===== src/rtl/display_scan_ctrl.sv =====
`timescale 1ns / 1ps
// display_scan_ctrl
// Time-multiplexed scanner/driver for an N-digit common-anode seven-segment
// display. A prescaler drives a PWM tick counter, which in turn steps the
// scanned digit. Digit data is double-buffered into shadow registers once per
// frame so a value never changes part-way through a scan.
module display_scan_ctrl #(
    parameter int NUM_DIGITS = 8,
    parameter int PRESCALE   = 12500,
    parameter int BRIGHT_W   = 3,
    parameter int ACTIVE_LOW = 1
) (
    input  logic                          clk,
    input  logic                          rst_n,
    input  logic                          enable,
    input  logic [4*NUM_DIGITS-1:0]       digits_in,
    input  logic [NUM_DIGITS-1:0]         dp_in,
    input  logic [NUM_DIGITS-1:0]         blank_in,
    input  logic [BRIGHT_W-1:0]           brightness,
    output logic [NUM_DIGITS-1:0]         anode,
    output logic [6:0]                    seg,
    output logic                          dp,
    output logic [$clog2(NUM_DIGITS)-1:0] digit_idx,
    output logic                          frame_tick
);

    localparam int IDX_W = $clog2(NUM_DIGITS);
    localparam int PRE_W = (PRESCALE > 1) ? $clog2(PRESCALE) : 1;

    localparam logic [PRE_W-1:0] PRE_LAST = PRE_W'(PRESCALE - 1);
    localparam logic [IDX_W-1:0] IDX_LAST = IDX_W'(NUM_DIGITS - 1);

    // "Off" level of each output; XOR with it converts active-high to pin polarity.
    localparam logic [NUM_DIGITS-1:0] ANODE_OFF = (ACTIVE_LOW != 0) ? {NUM_DIGITS{1'b1}} : {NUM_DIGITS{1'b0}};
    localparam logic [6:0]            SEG_OFF   = (ACTIVE_LOW != 0) ? 7'h7F : 7'h00;
    localparam logic                  DP_OFF    = (ACTIVE_LOW != 0);

    generate
        if (NUM_DIGITS < 2 || NUM_DIGITS > 16 || PRESCALE < 1) begin : g_param_check
            $error("display_scan_ctrl: NUM_DIGITS must be 2..16 and PRESCALE >= 1");
        end
    endgenerate

    // Hex nibble to active-high {g,f,e,d,c,b,a}.
    function automatic logic [6:0] hex7(input logic [3:0] v);
        logic [6:0] s;
        case (v)
            4'h0: s = 7'h3F;
            4'h1: s = 7'h06;
            4'h2: s = 7'h5B;
            4'h3: s = 7'h4F;
            4'h4: s = 7'h66;
            4'h5: s = 7'h6D;
            4'h6: s = 7'h7D;
            4'h7: s = 7'h07;
            4'h8: s = 7'h7F;
            4'h9: s = 7'h6F;
            4'hA: s = 7'h77;
            4'hB: s = 7'h7C;
            4'hC: s = 7'h39;
            4'hD: s = 7'h5E;
            4'hE: s = 7'h79;
            default: s = 7'h71;
        endcase
        return s;
    endfunction

    logic [PRE_W-1:0]        pre_cnt;
    logic [BRIGHT_W-1:0]     pwm_cnt;
    logic [IDX_W-1:0]        digit_idx_q;

    logic [4*NUM_DIGITS-1:0] digits_sh;
    logic [NUM_DIGITS-1:0]   dp_sh;
    logic [NUM_DIGITS-1:0]   blank_sh;
    logic [BRIGHT_W-1:0]     bright_sh;

    logic [NUM_DIGITS-1:0]   anode_q;
    logic [6:0]              seg_q;
    logic                    dp_q;

    logic                    pre_wrap;
    logic                    pwm_wrap;
    logic                    dig_wrap;
    logic                    lit;
    logic [3:0]              cur_nibble;
    logic [NUM_DIGITS-1:0]   anode_on;

    // Wrap strobes, lit decision and active-high digit selection for the current scan state.
    always_comb begin
        // NOTE: every always_comb output gets a default first so no path can infer a latch.
        anode_on   = '0;
        pre_wrap   = enable && (pre_cnt == PRE_LAST);
        pwm_wrap   = pre_wrap && (pwm_cnt == '1);
        dig_wrap   = pwm_wrap && (digit_idx_q == IDX_LAST);
        lit        = enable && (pwm_cnt <= bright_sh) && !blank_sh[digit_idx_q];
        cur_nibble = digits_sh[{digit_idx_q, 2'b00} +: 4];
        anode_on[digit_idx_q] = 1'b1;
    end

    // Prescaler -> PWM tick -> digit index chain; everything holds while disabled.
    always_ff @(posedge clk or negedge rst_n) begin
        if (!rst_n) begin
            pre_cnt     <= '0;
            pwm_cnt     <= '0;
            digit_idx_q <= '0;
        end else if (enable) begin
            // NOTE: sequential state uses non-blocking assignments so every register samples pre-edge values.
            pre_cnt <= pre_wrap ? '0 : pre_cnt + PRE_W'(1);
            if (pre_wrap) pwm_cnt <= pwm_cnt + BRIGHT_W'(1);
            if (pwm_wrap) digit_idx_q <= dig_wrap ? '0 : digit_idx_q + IDX_W'(1);
        end
    end

    // Shadow registers: digit data once per frame, brightness once per slot; both track inputs while disabled.
    always_ff @(posedge clk or negedge rst_n) begin
        if (!rst_n) begin
            // NOTE: these are small flop banks, not RAM, so resetting them costs nothing and avoids X on the pins.
            digits_sh <= '0;
            dp_sh     <= '0;
            blank_sh  <= '0;
            bright_sh <= '0;
        end else begin
            if (!enable || dig_wrap) begin
                digits_sh <= digits_in;
                dp_sh     <= dp_in;
                blank_sh  <= blank_in;
            end
            if (!enable || pwm_wrap) bright_sh <= brightness;
        end
    end

    // Registered pin drivers, one cycle behind the scan state; dark whenever the digit is not lit.
    always_ff @(posedge clk or negedge rst_n) begin
        if (!rst_n) begin
            anode_q <= ANODE_OFF;
            seg_q   <= SEG_OFF;
            dp_q    <= DP_OFF;
        end else if (lit) begin
            anode_q <= anode_on ^ ANODE_OFF;
            seg_q   <= hex7(cur_nibble) ^ SEG_OFF;
            dp_q    <= dp_sh[digit_idx_q] ^ DP_OFF;
        end else begin
            anode_q <= ANODE_OFF;
            seg_q   <= SEG_OFF;
            dp_q    <= DP_OFF;
        end
    end

    assign anode      = anode_q;
    assign seg        = seg_q;
    assign dp         = dp_q;
    assign digit_idx  = digit_idx_q;
    assign frame_tick = dig_wrap;

endmodule


===== config.mk =====
export PLATFORM = ihp-sg13g2
export DESIGN_NAME = display_scan_ctrl
export DESIGN_NICKNAME = d
export VERILOG_FILES = /design/src/rtl/display_scan_ctrl.sv
export SDC_FILE = /design/constraint.sdc
export NUM_CORES = 1
export LEC_CHECK = 0
export ABC_AREA = 0
export BUFFER_PORTS_ARGS = -buffer_cell sg13g2_buf_2
export CORE_UTILIZATION = 45
export CTS_CLUSTER_SIZE = 6
export DETAILED_ROUTE_END_ITERATION = 12
export GPL_ROUTABILITY_DRIVEN = 0
export PLACE_DENSITY = 0.7
export SYNTH_ARGS = -nofsm -noshare
export SYNTH_HDL_FRONTEND = slang
export SYNTH_SLANG_ARGS = --single-unit
export TNS_END_PERCENT = 20

===== constraint.sdc =====
create_clock -name clk -period 4 [get_ports clk]
set_clock_uncertainty 0.15 [all_clocks]
set_input_delay 0.4 -clock clk [delete_from_list [all_inputs] [get_ports clk]]
set_output_delay 0.4 -clock clk [all_outputs]
set_load 0.1 [all_outputs]

==> metrics.txt, run 1 <==
status=complete, but fails checks; failing checks=max-fanout violations; P_sw=0.3554 mW; CTS buffer count=17; post-synthesis xor/xnor area fraction=3.976%; Worst Tran Pin Value=0.3801 ns; CTS Buffer Depth=2; Internal=1.686 mW; Post-synth top cells=dfrbpq_1 (87), mux2_1 (61), inv_1 (24), nor2_1 (16), nand2_1 (15); TNS Setup=0 ns; WP data required=4.07 ns; max-fanout violation count=1; Antenna Nets Post-Route=0; Max IR drop VDD=0.001789 V; max-slew violations=0; layout cell share with drive strength beyond 1=20.59%; initial antenna violation count=0; Yosys cell types=26; Clock Pin Slew Worst Setup and Hold Paths=0.03 ns; Top FF cell, synth=dfrbpq_1; Ys Warns=1; Final Hold Viols=0; Crit path top cell by count=buf_1; post-synth top area share=58.38%; Post-Synthesis Cells=326; chip height=162.4 um; clock sinks=87; Final WS setup=1.885 ns; simple-gate portion of the synthesized area=11.11%; IO Port Bufs=73; Setup Slack @ Placement=1.572 ns; Total Routing Usage GR=6.142%; final WL=11,600 um; DRT iter0 DRCs=147; post-CTS setup buffers=0; detailed placer's ending HPWL=9164 um; fmax=472.7 MHz; post-synthesis mux area share=19.86%; Worst Path Max Fanout=8; CP Class=reg2reg; Layout area overhead=16.15%; cell taking the most area after synthesis=dfrbpq_1; Setup Viol. Count Final=0; fin crit period=2.115 ns; Worst setup SP type=flop; sequential power share=64.6%; crit path cell chain=nand3_1, nor3_1, nand4_1, o21ai_1, buf_1, buf_1, buf_1, mux2_1; clock share of power=25.6%; Crit-path slowest cell=o21ai_1; Worst path max stage delay=0.30 ns; nets=489; Die Wd=162.4 um; period utilization=52.89%; Max-Cap Viols=0; Rel. slew slack=84.84%; vias per inst=5.912; WP data arrival=2.18 ns; die footprint=26,370 sq um; n_taps=0; root buf cell=buf_4; combinational family with the most area after synthesis=multiplexers; Mapped Nets=380; vias=2,613; CTS tree=done; Mapped Area=7301 sq um; Skew-Pair Late Insertion Delay=0.33 ns; Mapped Avg Cell Area=22.40 sq um; GRT overflow=0; post-synthesis compound-gate area fraction=2.658%; Net Sw Frac=17.41%; # IOs=74; DRC=0; Yosys reg bits=87; Power per Cell Area=240.7 nW/um^2; leakage power=509.3 nW; first-pass GRT wire length=18,220 um; count leader, synth=dfrbpq_1; # rows=33; WL/cell=26.24 um; Comb pwr share=9.8%; Post-CTS Hold Buffers=0; largest net degree at the start of global routing=17; Resized Gates After CTS=0; Initial Utilization=46.19%; top cells by area, synth=dfrbpq_1 (58%), mux2_1 (15%), mux4_1 (4.7%); number of global-route vias before repair=2,905; CP endpoint kind=flop; Hold Crit Class=in2reg; DR pass1 iterations=4; RSZ-0062 raised after global routing=false; # diodes=0; Core Area=15,810 sq um; sequential fraction of the synthesis area=58.38%; Max H-tree Level=4
==> final timing paths <==
kind	start	end	slack [ns]	depth (start not counted)
max	pre_cnt[1]	digits_sh[13]	1.88	8
min	blank_in[7]	blank_sh[7]	0.10	2
max reg2reg	pre_cnt[1]	digits_sh[13]	1.88	8
min reg2reg	pre_cnt[9]	pre_cnt[9]	0.15	1
max in group asynchronous	rst_n	dp_sh[1]	2.65	5
min in group asynchronous	rst_n	digits_sh[17]	0.12	1
==> per-layer routing <==
metal | vias up | global-route usage (%) | routed length, um
Metal2 | 1149 | 14.68 | 6246
Metal1 | 1444 | - | -
Metal5 | - | 0 | 0
Metal3 | 20 | 10.34 | 5286
Metal4 | 0 | 0 | 65
==> sequential cells by signal (all words and copies together), names as in the netlist, 3 cells and up <==
name	count
digits_sh	32
pre_cnt	14
pwm_cnt	3
dp_sh	8
bright_sh	3
anode	8
seg	7
blank_sh	8
digit_idx	3
==> kinds of logic (layout without fill, tap and decap cells) <==
| kind of cell | count (synthesis) | count (layout) |
|---|---|---|
| simple gates | 91 | 91 |
| flops | 87 | 87 |
| mux | 70 | 70 |
| buf+inv | 40 | 156 |
| xor+xnor | 20 | 20 |
| compound gates | 18 | 18 |
==> cells in the final DEF (no fill, tap or decap) <==
cell,instances
buf_8,16
a221oi_1,5
or3_1,2
and2_1,3
xor2_1,9
xnor2_1,11
nor4_1,12
and3_1,1
buf_4,1
nand2_1,15
or2_1,4
a22oi_1,2
inv_1,33
nor3_1,9
nand4_1,4
a21oi_1,3
dfrbpq_1,87
nor2_2,1
nand2b_1,11
buf_2,73
nor2b_1,5
mux4_1,9
o21ai_1,8
nand3_1,8
nor2_1,16
mux2_1,61
buf_1,33
==> power groups by stage <==
stage          clock (mW)  combinational (mW)  sequential (mW)
2_1_floorplan           0               0.147             1.32
3_3_place_gp            0               0.195             1.33
5_1_grt             0.568               0.218             1.33
4_1_cts             0.533               0.201             1.32
6_report            0.523               0.200             1.32
3_5_place_dp            0               0.200             1.33
==> critical path, delay by kind of cell, from the launching register on <==
family	cells	cell delay, ns
AO/OA/AOI/OAI	1	0.30
buffers and inverters	3	0.63
flip-flops	1	0.21
multiplexers	1	0.21
AND/OR/NAND/NOR	3	0.50
==> area by class of cell <==
cell class | count | area [sq um]
Clock buffer | 17 | 391.9
Timing Repair Buffer | 106 | 901.8
Fill cell | 855 | 7327
Multi-Input combinational cell | 199 | 2745
Clock inverter | 9 | 48.99
Sequential cell | 87 | 4262
Inverter | 24 | 130.6
==> stage by stage <==
stage          util (%)  hold slack [ns]  area, sq um  std cells  power [mW]
2_1_floorplan         -           0.1180         7301        326       1.465
3_3_place_gp      50.86           0.1372         8040        416       1.524
3_5_place_dp      50.86           0.1401         8040        416       1.530
4_1_cts           53.65          0.08643         8481        442       2.053
5_1_grt           53.65          0.06162         8481        442       2.114
6_report          53.65           0.1029         8481        442       2.042
Note: power is estimated with default switching activity, not from simulation.
==> run 2, diff against run 1 <==
clock period = 2 ns   (was 4 ns; I/O delays follow)
==> metrics.txt, run 2 (same netlist as run 1, synthesis figures left out) <==
status=complete, but fails checks; failing checks=max-fanout violations; # diodes=0 (unchanged); crit path cell chain=buf_2, buf_2, mux4_1, mux2_1, buf_1, inv_1, nor4_1, nor4_1; CTS buffer count=17 (unchanged); final WL=13,270 um (+14%); initial antenna violation count=0 (unchanged); WL/cell=26.27 um (+0.13%); IO Port Bufs=73 (unchanged); WP data required=2.03 ns (-2.04 ns); RSZ-0062 raised after global routing=false; DRC=0 (unchanged); Initial Utilization=46.19% (unchanged); reg2reg start=digit_idx[1]; crit path from=digit_idx[1]; Final Hold Viols=0 (unchanged); Max-Cap Viols=0 (unchanged); CP Class=reg2reg; fin crit period=1.841 ns (-0.2745 ns); max reg flops=32 (unchanged); Hold Crit Class=in2reg; fmax=543.2 MHz (+15%); layout cell share with drive strength beyond 1=20.20% (-0.39 points); WP data arrival=1.87 ns (-0.31 ns); Rel. slew slack=86.37% (+1.5 points); Largest regs=digits_sh x32, pre_cnt x14; Worst path max stage delay=0.32 ns (+0.02 ns); Total Routing Usage GR=7.046% (+0.90 points); max-fanout violation count=1 (unchanged); die footprint=26,370 sq um (unchanged); startpoint of the worst hold path=enable; CTS Buffer Depth=2 (unchanged); most flop-heavy register=digits_sh; TNS Setup=0 ns (unchanged); detailed placer's ending HPWL=9564 um (+4.4%); Crit-path slowest cell=dfrbpq_1; Core Area=15,810 sq um (unchanged); Final WS setup=0.1590 ns (-1.726 ns); Worst Path Max Fanout=8 (unchanged); Crit path max-delay family=buffers and inverters; DRT iter0 DRCs=140 (-4.8%); most frequent cells in the layout=dfrbpq_1 (87), buf_2 (77), mux2_1 (61); leakage power=468.1 nW (-8.1%); Setup Viol. Count Final=0 (unchanged); period utilization=92.05% (+39 points); largest net degree at the start of global routing=17 (unchanged); vias per inst=5.828 (-1.4%); max-slew violations=0 (unchanged); vias=2,943 (+13%); CP endpoint kind=flop; Max IR drop VDD=0.005701 V (+220%); Clock Pin Slew Worst Setup and Hold Paths=0.04 ns (about the same); # rows=33 (unchanged); GRT overflow=0 (unchanged); nets=552 (+13%); Antenna Nets Post-Route=0 (unchanged); first-pass GRT wire length=20,810 um (+14%); n_taps=0 (unchanged); Layout area overhead=30.00%; Power per Cell Area=440.4 nW/um^2 (+83%); hold_ws=0.05208 ns (-0.05081 ns); CTS tree=done; Setup Slack @ Placement=0.1367 ns (-1.435 ns); Die Wd=162.4 um (unchanged); fillers=796 (-6.9%); Max H-tree Level=4 (unchanged); Worst setup SP type=flop; root buf cell=buf_4; Worst Tran Pin Value=0.3418 ns (-0.03830 ns); clock sinks=87 (unchanged); number of global-route vias before repair=3,198 (+10%); chip height=162.4 um (unchanged); DR pass1 iterations=4 (unchanged); # IOs=74 (unchanged); Skew-Pair Late Insertion Delay=0.34 ns (about the same); critical path buffer and inverter count=4 (+1); commonest non-fill, non-tap cell in the layout=dfrbpq_1
==> run 2: cell type report <==
| type | count | area (sq um) | area share, % |
|---|---|---|---|
| Clock buffer | 17 | 391.9 | 4.129 |
| Clock inverter | 9 | 48.99 | 0.5162 |
| Inverter | 24 | 130.6 | 1.376 |
| Multi-Input combinational cell | 199 | 2749 | 28.96 |
| Sequential cell | 87 | 4262 | 44.91 |
| Timing Repair Buffer | 169 | 1909 | 20.11 |
==> run 2: where the power goes <==
| group | switching (mW) | internal (mW) | total, mW |
|---|---|---|---|
| Combinational | 0.218 | 0.266 | 0.484 |
| Sequential | 0.0836 | 2.56 | 2.64 |
| Clock | 0.440 | 0.617 | 1.06 |
==> run 2: path summary, 6_finish.rpt <==
| check | endpoint | slack, ns | cells after the start |
|---|---|---|---|
| setup / recovery | seg[3] | 0.16 | 8 |
| max in group asynchronous | digits_sh[26] | 1.20 | 4 |
| hold / removal | pre_cnt[2] | 0.05 | 4 |
| hold reg to reg | pre_cnt[1] | 0.15 | 1 |
| min in group asynchronous | digits_sh[23] | 0.08 | 2 |
| setup reg to reg | seg[3] | 0.16 | 8 |
==> run 2: repair_timing <==
| item | 4_1_cts | 5_1_grt |
|---|---|---|
| gates resized for setup | 0 | 1 |
| endpoints found under the hold margin | 53 | 0 |
| hold buffers | 52 | 0 |
| setup buffers | 0 | 2 |
| setup endpoints to repair | 0 | 2 |
==> run 2: worst reg2reg max path: stages (launching register included) <==
cell and delay [ns]:
dfrbpq_1 0.32, buf_2 0.21, buf_2 0.18, mux4_1 0.16, mux2_1 0.16, buf_1 0.15, inv_1 0.11, nor4_1 0.08
nor4_1 0.17
==> run 2: metrics by stage <==
step,power (mW),std cells,cell area (sq um),util (%)
after floorplan,2.930,326,7305,-
after global placement,3.060,425,8181,51.76
after detailed placement,3.076,425,8181,51.76
after CTS,4.195,503,9471,59.92
after global routing,4.332,505,9491,60.04
final,4.180,505,9491,60.04
==> run 2: routing by layer <==
metal / part of all wire [%] / vias up / wire, um / track usage, %
Metal2: 55 / 1310 / 7325 / 18.21
Metal4: 3.3 / 0 / 434 / 0.2063
Metal5: 0 / - / 0 / 0
Metal3: 42 / 61 / 5508 / 10.65
Metal1: - / 1572 / - / -
==> run 3, diff against run 2 <==
CORE_UTILIZATION = 56   (was 45)
PLACE_DENSITY = 0.84   (was 0.7)
==> metrics.txt, run 3 (same netlist as run 1, synthesis figures left out) <==
number of global-route vias before repair=3,264 (+2.1%); period utilization=92.86% (+0.81 points); status=complete, but fails checks; Max-Cap Viols=0 (unchanged); leakage power=277.3 nW (-41%); Clock Pin Slew Worst Setup and Hold Paths=0.03 ns (about the same); WHS Path Cells=1 (-3); most frequent cells in the layout=dfrbpq_1 (87), buf_2 (76), mux2_1 (61); Worst path max stage delay=0.34 ns (+0.02 ns); final WL=14,180 um (+6.9%); DR pass1 iterations=4 (unchanged); commonest non-fill, non-tap cell in the layout=dfrbpq_1; # diodes=0 (unchanged); multi-input logic area=2749 sq um (unchanged); chip height=149.2 um (-8.1%); max reg flops=32 (unchanged); crit path from=enable; failing checks=max-fanout violations; max-slew violations=0 (unchanged); Crit-path slowest cell=dlygate4sd3_1; Hold Path End=pre_cnt[1]; Skew-Pair Late Insertion Delay=0.35 ns (about the same); WP data required=1.65 ns (-0.38 ns); Hold Crit Class=reg2reg; vias per inst=6.125 (+5.1%); Final Hold Viols=0 (unchanged); Largest regs=digits_sh x32, pre_cnt x14; initial antenna violation count=0 (unchanged); DRC=0 (unchanged); largest net degree at the start of global routing=17 (unchanged); Antenna Nets Post-Route=0 (unchanged); nets=552 (unchanged); layout cell share with drive strength beyond 1=19.21% (-0.99 points); root buf cell=buf_4; crit path cell chain=dlygate4sd3_1, buf_2, nand3_1, nor3_1, nand4_1, or2_1, nor2_2, buf_4; die footprint=22,260 sq um (-16%); Core Area=12,470 sq um (-21%); Rel. slew slack=82.95% (-3.4 points); # rows=29 (-12%); CTS buffer count=17 (unchanged); clock sinks=87 (unchanged); Worst setup SP type=input port; CTS tree=done; Setup Viol. Count Final=0 (unchanged); WP data arrival=1.51 ns (-0.36 ns); critical path buffer and inverter count=3 (-1); Worst Path Max Fanout=7 (-1); IO Port Bufs=73 (unchanged); register area=4262 sq um (unchanged); CP Class=in2out; GRT overflow=0 (unchanged); R2R cell count=8 (unchanged); reg-to-reg slack, setup=0.19 ns (+0.03 ns); vias=3,093 (+5.1%); Max H-tree Level=4 (unchanged); Power Total=4.202 mW (+0.52%); TNS Setup=0 ns (unchanged); reg2reg start=digit_idx[1]; max-fanout violation count=1 (unchanged); startpoint of the worst hold path=pre_cnt[1]; RSZ-0062 raised after global routing=false; RR Endpoint=seg[4]; Layout area overhead=29.32%; fillers=451 (-43%); Worst Tran Pin Value=0.4276 ns (+0.08579 ns); DRT iter0 DRCs=355 (+150%); Max IR drop VDD=0.007166 V (+26%); Power per Cell Area=445.0 nW/um^2 (+1.0%); CTS Buffer Depth=2 (unchanged); n_taps=0 (unchanged); first-pass GRT wire length=22,440 um (+7.8%); Total Routing Usage GR=9.214% (+2.2 points); Die Wd=149.2 um (-8.1%); WL/cell=28.08 um (+6.9%); Initial Utilization=58.55% (+12 points); fmax=538.4 MHz (-0.87%); Crit path max-delay family=simple AND/OR/NAND/NOR gates; # IOs=74 (unchanged); fin crit period=1.857 ns (+0.01624 ns); most flop-heavy register=digits_sh; detailed placer's ending HPWL=9440 um (-1.3%); CP endpoint kind=output port
## run 3: changes by cell type in the layout (fill, tap and decap cells not counted), sizes merged
cell and change:
buf -1, dlygate4sd3 +1
## run 3: metrics by stage
stage | worst slack [ns] | hold WS, ns | instances | utilization [%] | instance area, sq um
after global placement | 0.2186 | 0.1366 | 424 | 65.07 | 8114
after detailed placement | 0.1472 | 0.1473 | 424 | 65.07 | 8114
after CTS | 0.03235 | 0.1542 | 503 | 75.54 | 9420
after floorplan | 0.1417 | 0.1180 | 326 | - | 7305
final | 0.1428 | 0.1548 | 505 | 75.72 | 9442
after global routing | 0.008466 | 0.1741 | 505 | 75.72 | 9442
## run 3: how the worst max path moves through the flow
stage                         end  depth (start not counted)
global route           frame_tick                          8
CTS                    frame_tick                          8
detailed placement  digits_sh[30]                          8
global placement     digits_sh[9]                          8
finish                 frame_tick                          8
floorplan                  seg[6]                          7
## run 3: what timing repair did
action	CTS	global route
hold buffers	53	0
setup endpoints to repair	0	33
resized for setup	0	2
endpoints found under the hold margin	58	0
setup buffers	0	2
## run 3: layout make-up
type | count | share of cell area (%)
Multi-Input combinational cell | 199 | 29.11
Clock inverter | 9 | 0.5188
Sequential cell | 87 | 45.14
Timing Repair Buffer | 169 | 19.70
Inverter | 24 | 1.384
Clock buffer | 17 | 4.151
## run 3: power by group
part | total [mW] | internal [mW] | switching, mW
logic | 0.485 | 0.260 | 0.226
clock network | 1.07 | 0.617 | 0.453
registers | 2.65 | 2.56 | 0.0900
total | 4.20 | 3.43 | 0.769
## run 3: routing by layer
metal,wire length [um],track usage (%),vias up
Metal1,-,-,1569
Metal2,7692,24.61,1421
Metal3,5649,12.86,103
Metal4,840,0.8280,0
Metal5,0,0,-
